## src/rtl/delay_pipe_pkg.sv

```systemverilog
// Helpers shared by the delay_pipe block: run-time tap clamping.
package delay_pipe_pkg;

  // Map a requested latency onto the legal range 1..depth.
  function automatic int unsigned clamp_tap(input int unsigned sel,
                                            input int unsigned depth);
    int unsigned eff;
    eff = sel;
    if (eff < 1) begin
      eff = 1;
    end
    if (eff > depth) begin
      eff = depth;
    end
    return eff;
  endfunction

endpackage

```

## src/rtl/pipe_stage.sv

```systemverilog
// One {valid, data} register of the delay line, advancing only when enabled.
module pipe_stage #(
  parameter int unsigned WIDTH      = 32,
  parameter bit          RESET_DATA = 1'b1
) (
  input  logic             clk,
  input  logic             rst_n,
  input  logic             en,
  input  logic             clr,
  input  logic             d_valid,
  input  logic [WIDTH-1:0] d_data,
  output logic             q_valid,
  output logic [WIDTH-1:0] q_data
);

  // Valid bit: flush wins over shift, stall holds.
  always_ff @(posedge clk or negedge rst_n) begin
    if (!rst_n) begin
      q_valid <= 1'b0;
    end else if (en) begin
      q_valid <= d_valid & ~clr;
    end
  end

  // Data keeps shifting during a flush; its content is irrelevant once invalid.
  generate
    if (RESET_DATA) begin : g_data_rst
      always_ff @(posedge clk or negedge rst_n) begin
        if (!rst_n) begin
          q_data <= '0;
        end else if (en) begin
          q_data <= d_data;
        end
      end
    end else begin : g_data_norst
      always_ff @(posedge clk) begin
        if (en) begin
          q_data <= d_data;
        end
      end
    end
  endgenerate

endmodule

```

## src/rtl/delay_pipe.sv

```systemverilog
// Stallable, flushable delay line with a run-time selectable output tap
// and an occupancy counter covering every stage.
module delay_pipe
  import delay_pipe_pkg::*;
#(
  parameter int unsigned WIDTH      = 32,
  parameter int unsigned DEPTH      = 16,
  parameter bit          RESET_DATA = 1'b1
) (
  input  logic                       clk,
  input  logic                       rst_n,
  input  logic                       en,
  input  logic                       clr,
  input  logic                       in_valid,
  input  logic [WIDTH-1:0]           in_data,
  input  logic [$clog2(DEPTH+1)-1:0] delay_sel,
  output logic                       out_valid,
  output logic [WIDTH-1:0]           out_data,
  output logic [$clog2(DEPTH+1)-1:0] occ
);

  localparam int unsigned SEL_W = $clog2(DEPTH + 1);
  localparam int unsigned CNT_W = SEL_W;
  localparam int unsigned IDX_W = (DEPTH > 1) ? $clog2(DEPTH) : 1;

  logic [DEPTH-1:0] stage_valid;
  logic [WIDTH-1:0] stage_data [DEPTH];
  logic [IDX_W-1:0] tap_idx_c;

  // Stage 0 captures the input; every later stage copies its predecessor.
  generate
    for (genvar i = 0; i < DEPTH; i++) begin : g_stage
      logic             d_valid;
      logic [WIDTH-1:0] d_data;

      if (i == 0) begin : g_head
        assign d_valid = in_valid;
        assign d_data  = in_data;
      end else begin : g_body
        assign d_valid = stage_valid[i-1];
        assign d_data  = stage_data[i-1];
      end

      pipe_stage #(
        .WIDTH      (WIDTH),
        .RESET_DATA (RESET_DATA)
      ) u_stage (
        .clk     (clk),
        .rst_n   (rst_n),
        .en      (en),
        .clr     (clr),
        .d_valid (d_valid),
        .d_data  (d_data),
        .q_valid (stage_valid[i]),
        .q_data  (stage_data[i])
      );
    end
  endgenerate

  // Tap mux straight from the stage registers; a new delay_sel acts at once.
  always_comb begin
    tap_idx_c = IDX_W'(clamp_tap(32'(delay_sel), DEPTH) - 32'd1);
    out_valid = stage_valid[tap_idx_c];
    out_data  = stage_data[tap_idx_c];
  end

  // Occupancy tracks words entering stage 0 versus words leaving the last stage.
  always_ff @(posedge clk or negedge rst_n) begin
    if (!rst_n) begin
      occ <= '0;
    end else if (en) begin
      if (clr) begin
        occ <= '0;
      end else if (in_valid && !stage_valid[DEPTH-1]) begin
        occ <= occ + CNT_W'(1);
      end else if (!in_valid && stage_valid[DEPTH-1]) begin
        occ <= occ - CNT_W'(1);
      end
    end
  end

endmodule

```

## config.mk

```make
export PLATFORM = asap7
export DESIGN_NAME = delay_pipe
export DESIGN_NICKNAME = d
export VERILOG_FILES = /design/src/rtl/delay_pipe_pkg.sv /design/src/rtl/pipe_stage.sv /design/src/rtl/delay_pipe.sv
export SDC_FILE = /design/constraint.sdc
export NUM_CORES = 1
export LEC_CHECK = 0
export BUFFER_PORTS_ARGS = -buffer_cell BUFx2_ASAP7_75t_R
export CAP_MARGIN = 20
export CELL_PAD_IN_SITES_DETAIL_PLACEMENT = 0
export CELL_PAD_IN_SITES_GLOBAL_PLACEMENT = 1
export CORE_AREA = 1.5 1.5 29.3 29.5
export CORNER = BC
export CTS_BUF_LIST = BUFx4_ASAP7_75t_R BUFx8_ASAP7_75t_R
export DETAILED_ROUTE_END_ITERATION = 12
export DIE_AREA = 0 0 30.8 31
export PLACE_DENSITY = 0.85
export REMOVE_ABC_BUFFERS = 1
export SLEW_MARGIN = 20
export SYNTH_ARGS = -nofsm -noshare
export SYNTH_HDL_FRONTEND = slang
export SYNTH_SLANG_ARGS = --single-unit
export TNS_END_PERCENT = 1
```

## constraint.sdc

```tcl
# times in ps, capacitances in fF
create_clock -name clk -period 640 [get_ports clk]
set_input_delay 64 -clock clk [delete_from_list [all_inputs] [get_ports clk]]
set_output_delay 64 -clock clk [all_outputs]
set_load 2 [all_outputs]
```

## asap7_excerpts/config.mk

```make
# Some lines of asap7/config.mk
# A value set with ?= is a default, which the design's own settings replace.
export DONT_USE_CELLS          = *x1p*_ASAP7* *xp*_ASAP7*
export DONT_USE_CELLS          += SDF* ICG*
export IO_PLACER_H             ?= M4
export IO_PLACER_V             ?= M5
export PLACE_DENSITY ?= 0.60
export MIN_ROUTING_LAYER       ?= M2
export MIN_CLK_ROUTING_LAYER   ?= M4
export MAX_ROUTING_LAYER       ?= M7
```

## asap7_excerpts/tech.lef

```lef
# Some lines of asap7/lef/asap7_tech_1x_201209.lef
LAYER M1
  TYPE ROUTING ;
  DIRECTION VERTICAL ;
  PITCH 0.036 ;
  WIDTH 0.018 ;
END M1
LAYER M2
  TYPE ROUTING ;
  DIRECTION HORIZONTAL ;
  WIDTH 0.018 ;
  PITCH 0.045 0.036 ;
END M2
LAYER M3
  TYPE ROUTING ;
  DIRECTION VERTICAL ;
  PITCH 0.036 ;
  WIDTH 0.018 ;
END M3
LAYER M4
  TYPE ROUTING ;
  DIRECTION HORIZONTAL ;
  PITCH 0.048 ;
  WIDTH 0.024 ;
END M4
LAYER M5
  TYPE ROUTING ;
  DIRECTION VERTICAL ;
  PITCH 0.048 ;
  WIDTH 0.024 ;
END M5
LAYER M6
  TYPE ROUTING ;
  DIRECTION HORIZONTAL ;
  PITCH 0.064 ;
  WIDTH 0.032 ;
END M6
LAYER M7
  TYPE ROUTING ;
  DIRECTION VERTICAL ;
  PITCH 0.064 ;
  WIDTH 0.032 ;
  TYPE ROUTING ;
  DIRECTION VERTICAL ;
END M7
# Some lines of asap7/lef/asap7sc7p5t_28_R_1x_220121a.lef
SITE asap7sc7p5t
  CLASS CORE ;
  SIZE 0.054 BY 0.270 ;
END asap7sc7p5t
```

## asap7_excerpts/setRC.tcl

```tcl
# Some lines of asap7/setRC.tcl
# kohm/um and fF/um, for estimates until the routed wires are extracted.
set_layer_rc -layer M2 -resistance 4.62311E-02 -capacitance 1.84542E-01
set_layer_rc -layer M3 -resistance 3.63251E-02 -capacitance 1.53955E-01
set_layer_rc -layer M4 -resistance 2.03083E-02 -capacitance 1.89434E-01
set_layer_rc -layer M5 -resistance 1.93005E-02 -capacitance 1.71593E-01
set_layer_rc -layer M6 -resistance 1.18619E-02 -capacitance 1.76146E-01
set_layer_rc -layer M7 -resistance 1.25311E-02 -capacitance 1.47030E-01
set_wire_rc -signal -resistance 3.23151E-02 -capacitance 1.73323E-01
set_wire_rc -clock -resistance 5.13971E-02 -capacitance 1.44549E-01
```

## asap7_excerpts/cells.lib

```liberty
/* Excerpt of the cell library that the flow read, with its values unchanged. It holds, for a
   selection of cell families, the type with the most total area after synthesis of the first run.
   It also covers part of the worst setup path after synthesis of the first run. Some of that path's
   arcs have their delay table, in full. Of an arc's conditions, only those that set its delay on
   the path are kept. All files have the units and conditions of the first. Other cells, attributes
   and tables are omitted. */
/* asap7/lib/NLDM/asap7sc7p5t_AO_RVT_FF_nldm_211120.lib.gz */
library (asap7sc7p5t_AO_RVT_FF_nldm_211120) {
  delay_model : table_lookup;
  capacitive_load_unit (1,ff);
  leakage_power_unit : "1pW";
  time_unit : "1ps";
  voltage_unit : "1V";
  input_threshold_pct_fall : 50;
  input_threshold_pct_rise : 50;
  nom_temperature : 0;
  nom_voltage : 0.77;
  output_threshold_pct_fall : 50;
  output_threshold_pct_rise : 50;
  slew_lower_threshold_pct_fall : 10;
  slew_lower_threshold_pct_rise : 10;
  slew_upper_threshold_pct_fall : 90;
  slew_upper_threshold_pct_rise : 90;
  operating_conditions (PVT_0P77V_0C) {
    process : 1;
    temperature : 0;
    voltage : 0.77;
  }
  lu_table_template (delay_template_7x7_x1) {
    variable_1 : input_net_transition;
    variable_2 : total_output_net_capacitance;
  }
  cell (AO21x1_ASAP7_75t_R) {
    area : 0.08748;
    leakage_power () {
      value : 82.0151;
    }
    pin (Y) {
      direction : output;
      function : "(A1 * A2) + (B)";
    }
    pin (A1) {
      direction : input;
      capacitance : 0.620008;
    }
    pin (A2) {
      direction : input;
      capacitance : 0.634173;
    }
    pin (B) {
      direction : input;
      capacitance : 0.634463;
    }
  }
  cell (AO32x2_ASAP7_75t_R) {
    area : 0.13122;
    pin (Y) {
      direction : output;
      function : "(A1 * A2 * A3) + (B1 * B2)";
      timing () {
        related_pin : "B2";
        timing_sense : positive_unate;
        timing_type : combinational;
        when : "(A1 * A2 * !A3 * B1)";
        cell_fall (delay_template_7x7_x1) {
          index_1 ("5, 10, 20, 40, 80, 160, 320");
          index_2 ("1.44, 2.88, 5.76, 11.52, 23.04, 46.08, 92.16");
          values ( \
            "25.9787, 28.8798, 33.5221, 41.2724, 55.3202, 82.337, 135.905", \
            "27.4006, 30.3003, 34.9351, 42.7277, 56.782, 83.7782, 137.378", \
            "30.4034, 33.3092, 37.9404, 45.7525, 59.8072, 86.8271, 140.422", \
            "36.8527, 39.8289, 44.495, 52.3405, 66.1216, 93.1366, 146.71", \
            "46.6288, 49.7112, 54.4573, 62.3612, 76.4721, 103.444, 157.003", \
            "60.5378, 63.8859, 69.0284, 77.0469, 91.1717, 118.153, 171.789", \
            "80.025, 83.7838, 89.3824, 97.8952, 112.241, 139.3, 192.865" \
          );
        }
      }
    }
    pin (A1) {
      direction : input;
      capacitance : 0.561922;
    }
    pin (A2) {
      direction : input;
      capacitance : 0.469544;
    }
    pin (A3) {
      direction : input;
      capacitance : 0.517215;
    }
    pin (B1) {
      direction : input;
      capacitance : 0.487359;
    }
    pin (B2) {
      direction : input;
      capacitance : 0.443631;
    }
  }
}
/* asap7/lib/NLDM/asap7sc7p5t_INVBUF_RVT_FF_nldm_220122.lib.gz */
library (asap7sc7p5t_INVBUF_RVT_FF_nldm_211120) {
  cell (BUFx2_ASAP7_75t_R) {
    area : 0.0729;
    leakage_power () {
      value : 86.9786;
    }
    pin (Y) {
      direction : output;
      function : "A";
    }
    pin (A) {
      direction : input;
      capacitance : 0.577042;
    }
  }
}
/* asap7/lib/NLDM/asap7sc7p5t_OA_RVT_FF_nldm_211120.lib.gz */
library (asap7sc7p5t_OA_RVT_FF_nldm_211120) {
  lu_table_template (delay_template_7x7_x1) {
    variable_1 : input_net_transition;
    variable_2 : total_output_net_capacitance;
  }
  cell (OA21x2_ASAP7_75t_R) {
    area : 0.10206;
    leakage_power () {
      value : 118.393;
    }
    pin (Y) {
      direction : output;
      function : "(A1 * B) + (A2 * B)";
    }
    pin (A1) {
      direction : input;
      capacitance : 0.618357;
    }
    pin (A2) {
      direction : input;
      capacitance : 0.64849;
    }
    pin (B) {
      direction : input;
      capacitance : 0.636321;
    }
  }
  cell (OA31x2_ASAP7_75t_R) {
    area : 0.2187;
    pin (Y) {
      direction : output;
      function : "(A1 * B1) + (A2 * B1) + (A3 * B1)";
      timing () {
        related_pin : "A3";
        timing_sense : positive_unate;
        timing_type : combinational;
        cell_fall (delay_template_7x7_x1) {
          index_1 ("5, 10, 20, 40, 80, 160, 320");
          index_2 ("1.44, 2.88, 5.76, 11.52, 23.04, 46.08, 92.16");
          values ( \
            "16.5854, 19.1138, 23.292, 30.5814, 44.2316, 71.0311, 124.479", \
            "17.837, 20.3607, 24.5489, 31.8443, 45.5036, 72.382, 125.818", \
            "20.5818, 23.0957, 27.2529, 34.5097, 48.1611, 75.0073, 128.459", \
            "24.4162, 27.0126, 31.3087, 38.7722, 52.4516, 79.2897, 132.752", \
            "29.6233, 32.3062, 36.5741, 44.1414, 58.0656, 84.8282, 138.29", \
            "36.533, 39.4454, 43.9995, 51.5786, 65.3938, 92.3527, 146.122", \
            "45.6405, 48.9743, 54.0025, 61.9478, 75.8407, 102.628, 156.241" \
          );
        }
      }
    }
    pin (A1) {
      direction : input;
      capacitance : 0.976859;
    }
    pin (A2) {
      direction : input;
      capacitance : 0.981166;
    }
    pin (A3) {
      direction : input;
      capacitance : 1.15869;
    }
    pin (B1) {
      direction : input;
      capacitance : 0.556164;
    }
  }
}
/* asap7/lib/NLDM/asap7sc7p5t_SIMPLE_RVT_FF_nldm_211120.lib.gz */
library (asap7sc7p5t_SIMPLE_RVT_FF_nldm_250407) {
  lu_table_template (delay_template_7x7) {
    variable_1 : input_net_transition;
    variable_2 : total_output_net_capacitance;
  }
  cell (NAND2x1_ASAP7_75t_R) {
    area : 0.08748;
    cell_leakage_power : 73.0228;
    leakage_power () {
      value : 73.0228;
    }
    pin (Y) {
      direction : output;
      function : "(!A) + (!B)";
    }
    pin (A) {
      direction : input;
      capacitance : 1.07898;
    }
    pin (B) {
      direction : input;
      capacitance : 1.08055;
    }
  }
  cell (OR2x2_ASAP7_75t_R) {
    area : 0.08748;
    pin (Y) {
      direction : output;
      function : "(A) + (B)";
      timing () {
        related_pin : "B";
        timing_sense : positive_unate;
        timing_type : combinational;
        cell_fall (delay_template_7x7) {
          index_1 ("5, 10, 20, 40, 80, 160, 320");
          index_2 ("1.44, 2.88, 5.76, 11.52, 23.04, 46.08, 92.16");
          values ( \
            "16.225, 18.6723, 22.7741, 29.9902, 43.6245, 70.4818, 124.008", \
            "17.7157, 20.1673, 24.2669, 31.485, 45.1278, 71.9987, 125.53", \
            "20.7449, 23.1828, 27.2918, 34.5244, 48.1613, 75.0262, 128.562", \
            "25.3558, 27.8826, 32.067, 39.4018, 53.0628, 79.912, 133.431", \
            "31.7211, 34.3749, 38.662, 46.0449, 59.873, 86.7579, 140.292", \
            "40.5492, 43.4688, 47.965, 55.4839, 69.2089, 96.2105, 149.902", \
            "53.1257, 56.3535, 61.3534, 69.1992, 83.0302, 109.82, 163.451" \
          );
        }
      }
    }
    pin (A) {
      direction : input;
      capacitance : 0.574119;
    }
    pin (B) {
      direction : input;
      capacitance : 0.572042;
    }
  }
}
/* asap7/lib/NLDM/asap7sc7p5t_SEQ_RVT_FF_nldm_220123.lib */
library (asap7sc7p5t_SEQ_RVT_FF_nldm_220123) {
  cell (DFFASRHQNx1_ASAP7_75t_R) {
    area : 0.37908;
    leakage_power () {
      value : 190.671;
    }
    pin (QN) {
      direction : output;
      function : "IQN";
    }
    pin (CLK) {
      direction : input;
      capacitance : 0.503152;
    }
    pin (D) {
      direction : input;
      capacitance : 0.623429;
    }
    pin (RESETN) {
      direction : input;
      capacitance : 0.802909;
    }
    pin (SETN) {
      direction : input;
      capacitance : 1.16446;
    }
    ff (IQN,IQNN) {
      clear : "!SETN";
      clocked_on : "CLK";
      next_state : "!D";
      preset : "!RESETN";
    }
  }
}
```

**Cells and area after synthesis of the first run, for the excerpt's cell types**

Instances and area:

| cell | count | area of all instances (µm²) |
|---|---|---|
| DFFASRHQNx1 | 533 | 202.050 |
| OA21x2 | 482 | 49.193 |
| NAND2x1 | 449 | 39.279 |
| BUFx2 | 209 | 15.236 |
| AO21x1 | 163 | 14.259 |
| AO32x2 | 17 | 2.231 |
| OR2x2 | 3 | 0.262 |
| OA31x2 | 1 | 0.219 |
| other types (31) | 873 | 83.835 |
| total | 2,730 | 406.563 |

**Slew, load and delay along the worst setup path after synthesis of the first run**

Ideal clock, no wire load.

- Path type: input port to output port
- Arrival at the input port: 64.0 ps

Arcs:

| cell | pins | edge in and out | input slew (ps) | load (fF) | arc delay (ps) | arrival at the output (ps) |
|---|---|---|---|---|---|---|
| BUFx3 | A->Y | fall->fall | 0.0 | 8.76 | 17.4 | 81.4 |
| OA31x2 | A3->Y | fall->fall | 17.5 | 6.34 | 27.3 | 108.7 |
| OR2x2 | B->Y | fall->fall | 21.5 | 3.33 | 24.2 | 132.9 |
| BUFx2 | A->Y | fall->fall | 12.8 | 5.83 | 22.0 | 154.9 |
| AO221x1 | C->Y | fall->fall | 17.5 | 0.65 | 23.5 | 178.4 |
| OA21x2 | A2->Y | fall->fall | 8.5 | 0.44 | 16.2 | 194.6 |
| AO32x2 | B2->Y | fall->fall | 5.8 | 2.00 | 27.3 | 221.9 |

- Data arrival time: 221.9 ps
- Data required time: 576.0 ps
- Path slack: 354.1 ps

==> summary.md, run 1 <==
| Metric | Value |
|---|---|
| Final core utilization | `0.583` |
| Residual DRC count | `0` |
| Initial Util | `0.527` |
| H-tree levels | `2` |
| IO Pins | `80` |
| PnR worst setup slack | `146 ps` |
| Post-Syn Area | `407 um2` |
| Clk buf depth | `3` |
| CTS tree | `done` |
| Routed via count | `27900` |
| First-pass GRT wire length | `13800 um` |
| Layer with the highest usage | `M2` |
| TritonRoute pass-1 iters | `4` |
| Inserted Clock Buffers | `61` |
| Cts repair resizes | `0` |
| Final Setup Violations | `0` |
| ANT cells | `0` |
| Fin nets | `3281` |
| Tmin final | `494 ps` |
| Worst Path Arrival | `430 ps` |
| Critical register-to-register path startpoint | `g_stage[15].u_stage.q_valid$_DFFE_PN0P_` |
| M4 Resource Use GR | `0.0218` |
| Share of layout cells above drive strength 1 | `0.314` |
| Final period util | `0.773` |
| DIE WIDTH | `30.8 um` |
| # port buffers | `79` |
| RSZ-0062 raised after global routing | `false` |
| CP max FO | `33` |
| Final GP Congestion | `0.545` |
| M3 routed wirelength | `4540 um` |
| Leakage | `0.222 uW` |
| Fillers | `4012` |
| Routed length on M4 | `1040 um` |
| Final hold violations | `0` |
| Total global routing overflow | `0` |
| Synth Area per Inst | `0.149 um2` |
| Max_cap viols | `0` |
| Commonest non-fill, non-tap cells in the layout | `DFFASRHQNx1 (533), TIEHIx1 (533), OA21x2 (482)` |
| Total track usage | `0.110` |
| Hold Crit Start | `in_data[7]` |
| Post-CTS Setup Inserts | `0` |
| Vias in the first global route | `25200` |
| Die area | `955 um2` |
| DP Worst Slack | `153 ps` |
| Largest net degree at the start of global routing | `134` |
| CORE AREA | `772 um2` |
| Detailed-route wire length per cell | `2.52 um` |
| Worst Max-Slew Pin Slew | `236 ps` |
| Syn Inst Count | `2730` |
| CTS Root Cell | `BUFx8` |
| Via/cell ratio | `7.89` |
| Status | `finished clean` |
| FFs w/ async S/R, synth | `1.00` |
| Crit path from | `delay_sel[0]` |
| CTS Hold Bufs | `10` |
| Worst setup EP type | `output pin` |
| Crit Path Class | `in2out` |
| Final count of pins violating max slew | `0` |
| Synthesis-to-layout area growth | `10.6%` |
| Wire length on M2 | `3200 um` |
| Max Clock Skew | `4.62 ps` |
| Final wirelength | `8940 um` |
| Synth cell types | `39` |
| M2 Track Usage GR | `0.270` |
| P per Cell Area | `7590 nW/um2` |
| # clock sinks | `533` |
| Highest Clock Rate | `2020 MHz` |
| Synth Warn # | `1` |
| Sequential element share of the synthesized area | `0.497` |
| Peak supply drop | `2570 uV` |
| GR Util M3 | `0.231` |
| Startpoint types | `primary input` |
| Seq cells post-synth | `533` |
| Clock slew at the register clock pins of the worst setup and hold paths | `12 ps` |
| Die Y | `31 um` |
| HPWL Detailed | `4990 um` |
| Top FF cell, synth | `DFFASRHQNx1` |
| Clock Latency Late Sink | `71 ps` |
| Post-DRT Antenna Nets | `0` |
| Relative slew slack | `0.263` |
| FP Rows | `103` |
| Iteration-0 DRC Markers | `823` |
| Worst path required time | `576 ps` |
| Worst hold path class | `in2reg` |
## cells by family after synthesis
family	share of synthesized area
simple gates	0.141
compound gates	0.289
buf+inv	0.0717
fa+ha+maj	0.00100
other cells	0.000108
flops	0.497
xor+xnor	0.000394
## layout make-up
class | count | area (um2) | share of cell area
inverter | 268 | 11.8 | 0.0262
tie | 533 | 23.3 | 0.0518
clock buffer | 104 | 16.3 | 0.0363
sequential | 533 | 202 | 0.449
multi-input combinational | 1700 | 175 | 0.390
tap | 258 | 7.52 | 0.0167
timing repair buffer | 140 | 13.0 | 0.0289
clock inverter | 5 | 0.321 | 0.000713
## where the power goes
part	internal (uW)	total (uW)	switching [uW]
sequential	1380	1540	167
clock	644	1090	446
combinational	388	779	390
## path summary, 6_finish.rpt
check / slack (ps) / end / cells past startpoint
setup / recovery: 146 / out_data[8] / 7
hold / removal: 5 / g_stage[0].u_stage.q_data[7]$_DFFE_PN0P_ / 2
setup reg to reg: 396 / occ[3]$_DFFE_PN0P_ / 9
hold reg to reg: 40 / g_stage[15].u_stage.q_data[31]$_DFFE_PN0P_ / 1
max in group asynchronous: 404 / g_stage[10].u_stage.q_data[5]$_DFFE_PN0P_ / 6
min in group asynchronous: 9 / g_stage[0].u_stage.q_data[26]$_DFFE_PN0P_ / 2
## registers in the layout, indices dropped and copies added (netlist names)
| register | count |
|---|---|
| g_stage.u_stage.q_valid | 16 |
| occ | 5 |
| g_stage.u_stage.q_data | 512 |
## per-stage QoR
| stage | TNS [ps] | power (uW) | cell area [um2] | hold slack [ps] | instances |
|---|---|---|---|---|---|
| 4_1_cts | 0 | 3410 | 448 | 0.00455 | 3527 |
| 3_3_place_gp | 0 | 2320 | 430 | 39.1 | 3407 |
| 3_5_place_dp | 0 | 2330 | 430 | 39.5 | 3408 |
| 2_1_floorplan | -136795 | 2220 | 412 | 37.7 | 3034 |
| 6_report | 0 | 3410 | 450 | 4.66 | 3541 |
| 5_1_grt | 0 | 3510 | 450 | 0.201 | 3541 |
## Yosys cell counts (2+ instances only)
master	instances	area share
AND3x1	6	0.0013
DFFASRHQNx1	533	0.50
AO32x1	15	0.0043
BUFx2	209	0.037
OA211x2	74	0.021
BUFx4f	2	0.00057
AOI21x1	39	0.011
AO22x1	2	0.00065
OAI22x1	5	0.0018
AO221x1	31	0.011
FAx1	2	0.0010
INVx1	267	0.029
AO32x2	17	0.0055
OA22x2	3	0.0011
AOI211x1	35	0.015
OA222x2	62	0.027
BUFx6f	5	0.0018
OA21x2	482	0.12
NAND2x1	449	0.097
AND2x2	131	0.028
OR2x2	3	0.00065
OR4x1	2	0.00050
OR3x1	23	0.0049
NOR2x1	34	0.0073
BUFx3	11	0.0024
OAI21x1	113	0.032
AO21x1	163	0.035
## metal layers
layer	up-vias	part of all wire
M7	-	0
M6	0	0
M5	0	0.017
M4	170	0.12
M3	1854	0.51
M2	16200	0.36
M1	9731	-
## critical path: stages
cell	delay (ps)
BUFx2	34
OA31x2	64
NOR2x1	110
OA211x2	73
OAI21x1	7
AO32x1	21
BUFx2	18
Note: power is estimated with default switching activity, not from simulation.
==> inputs of run 2 (changes only) <==
--- a/config.mk
+++ b/config.mk
@@ -5,15 +5,16 @@
 export SDC_FILE = /design/constraint.sdc
 export NUM_CORES = 1
 export LEC_CHECK = 0
+export ABC_AREA = 1
 export BUFFER_PORTS_ARGS = -buffer_cell BUFx2_ASAP7_75t_R
 export CAP_MARGIN = 20
 export CELL_PAD_IN_SITES_DETAIL_PLACEMENT = 0
 export CELL_PAD_IN_SITES_GLOBAL_PLACEMENT = 1
-export CORE_AREA = 1.5 1.5 29.3 29.5
+export CORE_AREA = 1.5 1.5 30.2 30.4
 export CORNER = BC
 export CTS_BUF_LIST = BUFx4_ASAP7_75t_R BUFx8_ASAP7_75t_R
 export DETAILED_ROUTE_END_ITERATION = 12
-export DIE_AREA = 0 0 30.8 31
+export DIE_AREA = 0 0 31.7 31.9
 export PLACE_DENSITY = 0.85
 export REMOVE_ABC_BUFFERS = 1
 export SLEW_MARGIN = 20
==> constraint.sdc (replaced) <==
# times in ps, capacitances in fF
create_clock -name clk -period 509 [get_ports clk]
set_input_delay 50.9 -clock clk [delete_from_list [all_inputs] [get_ports clk]]
set_output_delay 50.9 -clock clk [all_outputs]
set_load 2 [all_outputs]
==> run 2 against run 1 <==
Sequential power grew 12%. Die area grew 5.9%. Clock power grew 31%. Critical endpoint is now out_data[6]. Highest routed layer unchanged.
==> summary.md, run 2 <==
| Metric | Value |
|---|---|
| Status | `finished clean` |
| DP Worst Slack | `115 ps (-37.9 ps)` |
| CTS Hold Bufs | `38 (+28)` |
| Fillers | `4566 (+14%)` |
| Clock Latency Late Sink | `68 ps (-3 ps)` |
| Residual DRC count | `0 (unchanged)` |
| Synthesis-to-layout area growth | `11.3%` |
| Design area | `473 um2 (+5.2%)` |
| Crit path from | `delay_sel[2]` |
| Count leader, synth | `NOR2x1` |
| CORE AREA | `821 um2 (+6.3%)` |
| Max Clock Skew | `4.77 ps (+0.146 ps)` |
| Clk buf depth | `3 (unchanged)` |
| P per Cell Area | `8890 nW/um2 (+17%)` |
| Post-CTS Setup Inserts | `0 (unchanged)` |
| Synth Warn # | `1 (unchanged)` |
| Worst path required time | `458 ps (-118 ps)` |
| Hold Crit Start | `in_data[20]` |
| Seq cells post-synth | `533 (unchanged)` |
| Crit path to | `out_data[6]` |
| Fin nets | `3717 (+13%)` |
| Routed length on M4 | `899 um (-13%)` |
| # clock sinks | `533 (unchanged)` |
| CTS tree | `done` |
| First-pass GRT wire length | `13300 um (-3.7%)` |
| Commonest non-fill, non-tap cell in the layout | `NOR2x1` |
| FP Rows | `106 (+2.9%)` |
| Tmin final | `400 ps` |
| Worst setup EP type | `output pin` |
| Leakage | `0.204 uW (-7.7%)` |
| HPWL Detailed | `4700 um (-5.8%)` |
| Synth Area per Inst | `0.136 um2 (-8.8%)` |
| Initial Util | `0.518 (-0.00889)` |
| FFs w/ async S/R, synth | `1.00 (unchanged)` |
| TritonRoute pass-1 iters | `4 (unchanged)` |
| Max_cap viols | `0 (unchanged)` |
| Via/cell ratio | `7.06 (-11%)` |
| Commonest non-fill, non-tap cells in the layout | `NOR2x1 (665), AO21x1 (614), DFFASRHQNx1 (533), TIEHIx1 (533), NAND2x1 (346)` |
| Cts repair resizes | `0 (unchanged)` |
| Total track usage | `0.101 (-0.00957)` |
| Design Power | `4200 uW (+23%)` |
| Register area | `202 um2 (unchanged)` |
| Synth cell types | `26 (-33%)` |
| RSZ-0062 raised after global routing | `false` |
| Final hold violations | `0 (unchanged)` |
| Post-Syn Area | `425 um2 (+4.5%)` |
| Critical register-to-register path startpoint | `g_stage[15].u_stage.q_valid$_DFFE_PN0P_` |
| Wire length on M2 | `3230 um (+0.84%)` |
| Die Y | `31.9 um (+2.9%)` |
| # port buffers | `79 (unchanged)` |
| M3 routed wirelength | `4170 um (-8.3%)` |
| Die area | `1010 um2 (+5.9%)` |
| Worst hold path class | `in2reg` |
| Worst Path Arrival | `349 ps (-82 ps)` |
| Peak supply drop | `3220 uV (+25%)` |
| FF-to-FF path depth | `6 (-3)` |
| Slack of the worst reg-to-reg path | `292 ps (-104 ps)` |
| Biggest regs | `g_stage.u_stage.q_data (512), g_stage.u_stage.q_valid (16), occ (5)` |
| Ranking of synthesized cells by area | `DFFASRHQNx1 (48%), NOR2x1 (14%), AO21x1 (13%)` |
| Vias in the first global route | `25600 (+1.7%)` |
| Syn Inst Count | `3128 (+15%)` |
| Multi-input gate area | `192 um2 (+9.5%)` |
| Sequential element share of the synthesized area | `0.475 (-0.0215)` |
| Biggest register | `g_stage.u_stage.q_data` |
| ANT cells | `0 (unchanged)` |
| CTS Root Cell | `BUFx8` |
| Highest Clock Rate | `2500 MHz` |
| Detailed-route wire length per cell | `2.12 um (-16%)` |
| H-tree levels | `3 (+1)` |
| Top FF cell, synth | `DFFASRHQNx1` |
| Final Setup Violations | `0 (unchanged)` |
| R2r endpoint | `occ[3]$_DFFE_PN0P_` |
| Final count of pins violating max slew | `0 (unchanged)` |
| Final wirelength | `8450 um (-5.5%)` |
| Clock slew at the register clock pins of the worst setup and hold paths | `11 ps (about the same)` |
| Cell accounting for the most synthesized area | `DFFASRHQNx1` |
| Inserted Clock Buffers | `66 (+8.2%)` |
| Post-DRT Antenna Nets | `0 (unchanged)` |
| Total global routing overflow | `0 (unchanged)` |
| CP max FO | `32 (-3.0%)` |
| Max FFs per register | `512 (unchanged)` |
| Final GP Congestion | `0.542 (-0.55%)` |
| Crit Path Class | `in2out` |
| Startpoint types | `primary input` |
| Share of the synthesized area in the top cell type | `0.475 (-0.0215)` |
| Routed via count | `28100 (+0.64%)` |
| DIE WIDTH | `31.7 um (+2.9%)` |
| IO Pins | `80 (unchanged)` |
| Worst Max-Slew Pin Slew | `303 ps (+67.3 ps)` |
| Final period util | `0.785` |
| Relative slew slack | `0.0527 (-0.210)` |
| PnR worst setup slack | `109 ps (-36.1 ps)` |
| Share of layout cells above drive strength 1 | `0.0882 (-0.226)` |
| Synth top cells by count | `NOR2x1 (666), AO21x1 (614), DFFASRHQNx1 (533)` |
| Largest net degree at the start of global routing | `274 (+100%)` |
| Placed inst area | `452 um2 (+5.0%)` |
| Iteration-0 DRC Markers | `711 (-14%)` |
-- run 2: critical path, cell delays in order --
cell     delay (ps)
BUFx2            20
NOR2x1           24
AOI21x1          26
NOR2x2           55
BUFx6f           43
NAND2x1          13
AO21x1           16
AOI21x1           8
NAND2x1          14
NAND2x1          10
BUFx2            18
-- run 2: cell type report --
class	count	share of cell area
clock buffers	108	0.0364
clock inverters	4	0.000524
inverters	337	0.0313
multi-input cells	2037	0.406
flip-flops and latches	533	0.427
well taps	266	0.0164
tie cells	533	0.0493
repair buffers	165	0.0324
-- run 2: layer usage --
metal | share of wire | GRT usage
M4 | 0.11 | 0.0245
M5 | 0.018 | 0.0153
M7 | 0 | 0
M3 | 0.49 | 0.208
M2 | 0.38 | 0.244
M6 | 0 | 0
-- run 2: cell families (layout without fill, tap and decap cells) --
logic type | count (synthesis) | in the layout | share of synthesized area
AOI/OAI and AO/OA | 975 | 975 | 0.231
xor gates and xnor gates | 5 | 5 | 0.00189
adders and majority gates | 2 | 2 | 0.000961
buffers and inverters | 557 | 614 | 0.0729
DFF | 533 | 533 | 0.475
other | 1 | 533 | 0.000103
and+or+nand+nor | 1055 | 1055 | 0.218
-- run 2: worst min path at each step --
| stage | endpoint | slack (ps) | cells past startpoint |
|---|---|---|---|
| 3_3_place_gp | g_stage[15].u_stage.q_data[19]$_DFFE_PN0P_ | 39 | 1 |
| 3_5_place_dp | g_stage[15].u_stage.q_data[20]$_DFFE_PN0P_ | 39 | 1 |
| 4_1_cts | g_stage[0].u_stage.q_data[7]$_DFFE_PN0P_ | 0.1 | 3 |
| 6_report | g_stage[0].u_stage.q_data[20]$_DFFE_PN0P_ | 6 | 3 |
| 2_1_floorplan | g_stage[0].u_stage.q_data[0]$_DFFE_PN0P_ | 34 | 0 |
| 5_1_grt | g_stage[0].u_stage.q_data[26]$_DFFE_PN0P_ | 0.2 | 3 |
-- run 2: power breakdown --
group | switching (uW) | leakage, uW | internal [uW]
combinational | 608 | 0.131 | 447
clock | 571 | 0.0148 | 858
sequential | 228 | 0.0582 | 1490
total | 1410 | 0.204 | 2790
-- run 2: through the flow --
| step | instances | hold slack (ps) | utilization | setup TNS, ps |
|---|---|---|---|---|
| floorplan | 3440 | 34.0 | - | -94056 |
| finish | 3983 | 6.21 | 0.576 | 0 |
| global route | 3983 | 0.245 | 0.576 | 0 |
| detailed placement | 3830 | 39.3 | 0.550 | 0 |
| global placement | 3830 | 38.8 | 0.550 | 0 |
| CTS | 3980 | 0.118 | 0.575 | 0 |
==> inputs of run 3 (changes only) <==
--- a/config.mk
+++ b/config.mk
@@ -10,12 +10,12 @@
 export CAP_MARGIN = 20
 export CELL_PAD_IN_SITES_DETAIL_PLACEMENT = 0
 export CELL_PAD_IN_SITES_GLOBAL_PLACEMENT = 1
-export CORE_AREA = 1.5 1.5 30.2 30.4
+export CORE_AREA = 1.5 1.5 31.7 31.9
 export CORNER = BC
 export CTS_BUF_LIST = BUFx4_ASAP7_75t_R BUFx8_ASAP7_75t_R
 export DETAILED_ROUTE_END_ITERATION = 12
-export DIE_AREA = 0 0 31.7 31.9
-export PLACE_DENSITY = 0.85
+export DIE_AREA = 0 0 33.2 33.4
+export PLACE_DENSITY = 0.81
 export REMOVE_ABC_BUFFERS = 1
 export SLEW_MARGIN = 20
 export SYNTH_ARGS = -nofsm -noshare
==> constraint.sdc (replaced) <==
# times in ps, capacitances in fF
create_clock -name clk -period 350 [get_ports clk]
set_input_delay 35 -clock clk [delete_from_list [all_inputs] [get_ports clk]]
set_output_delay 35 -clock clk [all_outputs]
set_load 2 [all_outputs]
==> run 3 against run 2 <==
Die area grew 9.7%. Design area rose by 1.7%. Via count is 1.4% higher. Sequential share of layout area down 0.72 points. Worst setup slack got worse by 87 ps. Sequential cell count stayed put. First-iteration DRC count is 14% lower. Sequential power grew 45%. Combinational power grew 49%. Non-clock buffer count increased by 87. Total power grew 46%. Hold slack improved by 1.6 ps. Largest cell class unchanged.
==> summary.md, run 3 (synthesis results as in run 2) <==
| Metric | Value |
|---|---|
| Biggest regs | `g_stage.u_stage.q_data (512), g_stage.u_stage.q_valid (16), occ (5)` |
| ANT cells | `0 (unchanged)` |
| Initial Util | `0.466 (-0.0523)` |
| HPWL Detailed | `4960 um (+5.5%)` |
| Highest Clock Rate | `3050 MHz` |
| Placed Cells | `3870 (+1.0%)` |
| Die area | `1110 um2 (+9.7%)` |
| Via/cell ratio | `6.97 (-1.2%)` |
| Commonest non-fill, non-tap cell in the layout | `NOR2x1` |
| Leakage | `0.210 uW (+2.9%)` |
| CTS tree | `done` |
| Vias in the first global route | `25800 (+0.49%)` |
| # clock sinks | `533 (unchanged)` |
| Startpoint types | `primary input` |
| CTS Root Cell | `BUFx8` |
| Total track usage | `0.0939 (-0.00675)` |
| Worst path required time | `315 ps (-143 ps)` |
| Routed via count | `28500 (+1.4%)` |
| Clock Latency Late Sink | `68 ps (about the same)` |
| DIE WIDTH | `33.2 um (+4.7%)` |
| WP depth | `11 (unchanged)` |
| Final GP Congestion | `0.548 (+1.1%)` |
| CORE AREA | `913 um2 (+11%)` |
| Clock slew at the register clock pins of the worst setup and hold paths | `11 ps (about the same)` |
| CP max FO | `26 (-19%)` |
| Max_cap viols | `0 (unchanged)` |
| Iteration-0 DRC Markers | `615 (-14%)` |
| P per Cell Area | `12700 nW/um2 (+43%)` |
| Worst Max-Slew Pin Slew | `218 ps (-85.2 ps)` |
| Worst setup EP type | `output pin` |
| Worst hold path class | `in2reg` |
| Design Power | `6130 uW (+46%)` |
| Max Clock Skew | `4.87 ps (+0.100 ps)` |
| Synthesis-to-layout area growth | `13.2%` |
| Crit path cell chain | `BUFx2, NOR2x1, AOI21x1, AOI21x1, NAND2x2, BUFx6f, AO21x1, NAND2x1, NAND2x1, NAND2x1, BUFx2` |
| Crit path from | `delay_sel[2]` |
| # port buffers | `79 (unchanged)` |
| Detailed-route wire length per cell | `2.11 um (-0.48%)` |
| Clk buf depth | `3 (unchanged)` |
| Die Y | `33.4 um (+4.7%)` |
| Crit Path Class | `in2out` |
| Fin nets | `3804 (+2.3%)` |
| Worst Path Arrival | `293 ps (-56 ps)` |
| CTS Hold Bufs | `103 (+170%)` |
| Cell Count, Final, Fillers Out | `4089 (+2.7%)` |
| Inserted Clock Buffers | `66 (unchanged)` |
| Total global routing overflow | `0 (unchanged)` |
| Biggest register | `g_stage.u_stage.q_data` |
| Max FFs per register | `512 (unchanged)` |
| CP bufs+invs | `3 (unchanged)` |
| Family with the most delay on the worst path | `simple AND/OR/NAND/NOR gates` |
| Critical register-to-register path startpoint | `g_stage[15].u_stage.q_valid$_DFFE_PN0P_` |
| Post-CTS Setup Inserts | `0 (unchanged)` |
| CP max stage delay | `33 ps (-22 ps)` |
| Worst hold path depth | `4 (+1)` |
| Final period util | `0.937` |
| Share of layout cells above drive strength 1 | `0.110 (+0.0218)` |
| FF-to-FF path depth | `6 (unchanged)` |
| First-pass GRT wire length | `13700 um (+2.7%)` |
| Final count of pins violating max slew | `0 (unchanged)` |
| Relative slew slack | `0.319 (+0.266)` |
| IO Pins | `80 (unchanged)` |
| Final hold violations | `0 (unchanged)` |
| Largest net degree at the start of global routing | `84 (-69%)` |
| Final wirelength | `8630 um (+2.2%)` |
| Tmin final | `328 ps` |
| H-tree levels | `3 (unchanged)` |
| Slowest cell on crit path | `NAND2x2` |
| Final Setup Violations | `0 (unchanged)` |
| CP most frequent cell | `NAND2x1` |
| Final setup TNS | `0 ps (unchanged)` |
| Peak supply drop | `4090 uV (+27%)` |
| FP Rows | `112 (+5.7%)` |
| Post-DRT Antenna Nets | `0 (unchanged)` |
| Hold Crit Start | `in_valid` |
| Status | `finished clean` |
| Cts repair resizes | `0 (unchanged)` |
| Residual DRC count | `0 (unchanged)` |
| TritonRoute pass-1 iters | `4 (unchanged)` |
| RSZ-0062 raised after global routing | `false` |
| Commonest non-fill, non-tap cells in the layout | `NOR2x1 (665), AO21x1 (614), DFFASRHQNx1 (533), TIEHIx1 (533), NAND2x1 (346)` |
-- run 3: path summary, 6_finish.rpt --
| path | slack [ps] | to |
|---|---|---|
| setup / recovery | 22 | out_data[5] |
| hold / removal | 8 | g_stage[0].u_stage.q_valid$_DFFE_PN0P_ |
| setup reg to reg | 128 | occ[3]$_DFFE_PN0P_ |
| hold reg to reg | 39 | g_stage[15].u_stage.q_data[22]$_DFFE_PN0P_ |
| max in group asynchronous | 256 | g_stage[1].u_stage.q_valid$_DFFE_PN0P_ |
| min in group asynchronous | 12 | g_stage[1].u_stage.q_data[12]$_DFFE_PN0P_ |
-- run 3: area by class of cell --
class | count | area, um2
clock inverter | 9 | 0.671
timing repair buffer | 252 | 22.9
tie | 533 | 23.3
sequential | 533 | 202
clock buffer | 107 | 16.8
multi-input combinational | 2037 | 192
fill | 5030 | 432
tap | 281 | 8.19
inverter | 337 | 14.8
-- run 3: routing by layer --
layer,global-route usage,share of wire,wire length (um),vias to the layer above
M7,0,0,0,-
M6,0,0,0,0
M5,0.0176,0.019,163,0
M4,0.0147,0.095,820,147
M3,0.189,0.49,4210,1468
M2,0.238,0.40,3440,16200
M1,-,-,-,10700
-- run 3: where the power goes --
group          switching, uW  internal, uW
Clock                    848          1230
Combinational            893           666
Sequential               331          2170
Total                   2070          4060
-- run 3: metrics by stage --
stage	hold slack (ps)	area, um2	util	setup WS, ps
finish	7.84	481	0.527	22.1
floorplan	18.1	432	-	-738
CTS	0.429	481	0.527	25.5
global route	2.62	481	0.527	10.3
detailed placement	39.2	456	0.499	25.5
global placement	38.8	456	0.499	27.5
-- run 3: worst reg2reg max path: cells and delay by family (launching register included) --
kind | cells | stage delay [ps]
XOR/XNOR | 2 | 53
AO/OA/AOI/OAI | 1 | 17
AND/OR/NAND/NOR | 1 | 26
flip-flops | 1 | 51
adder cells (fa/ha/maj) | 2 | 61
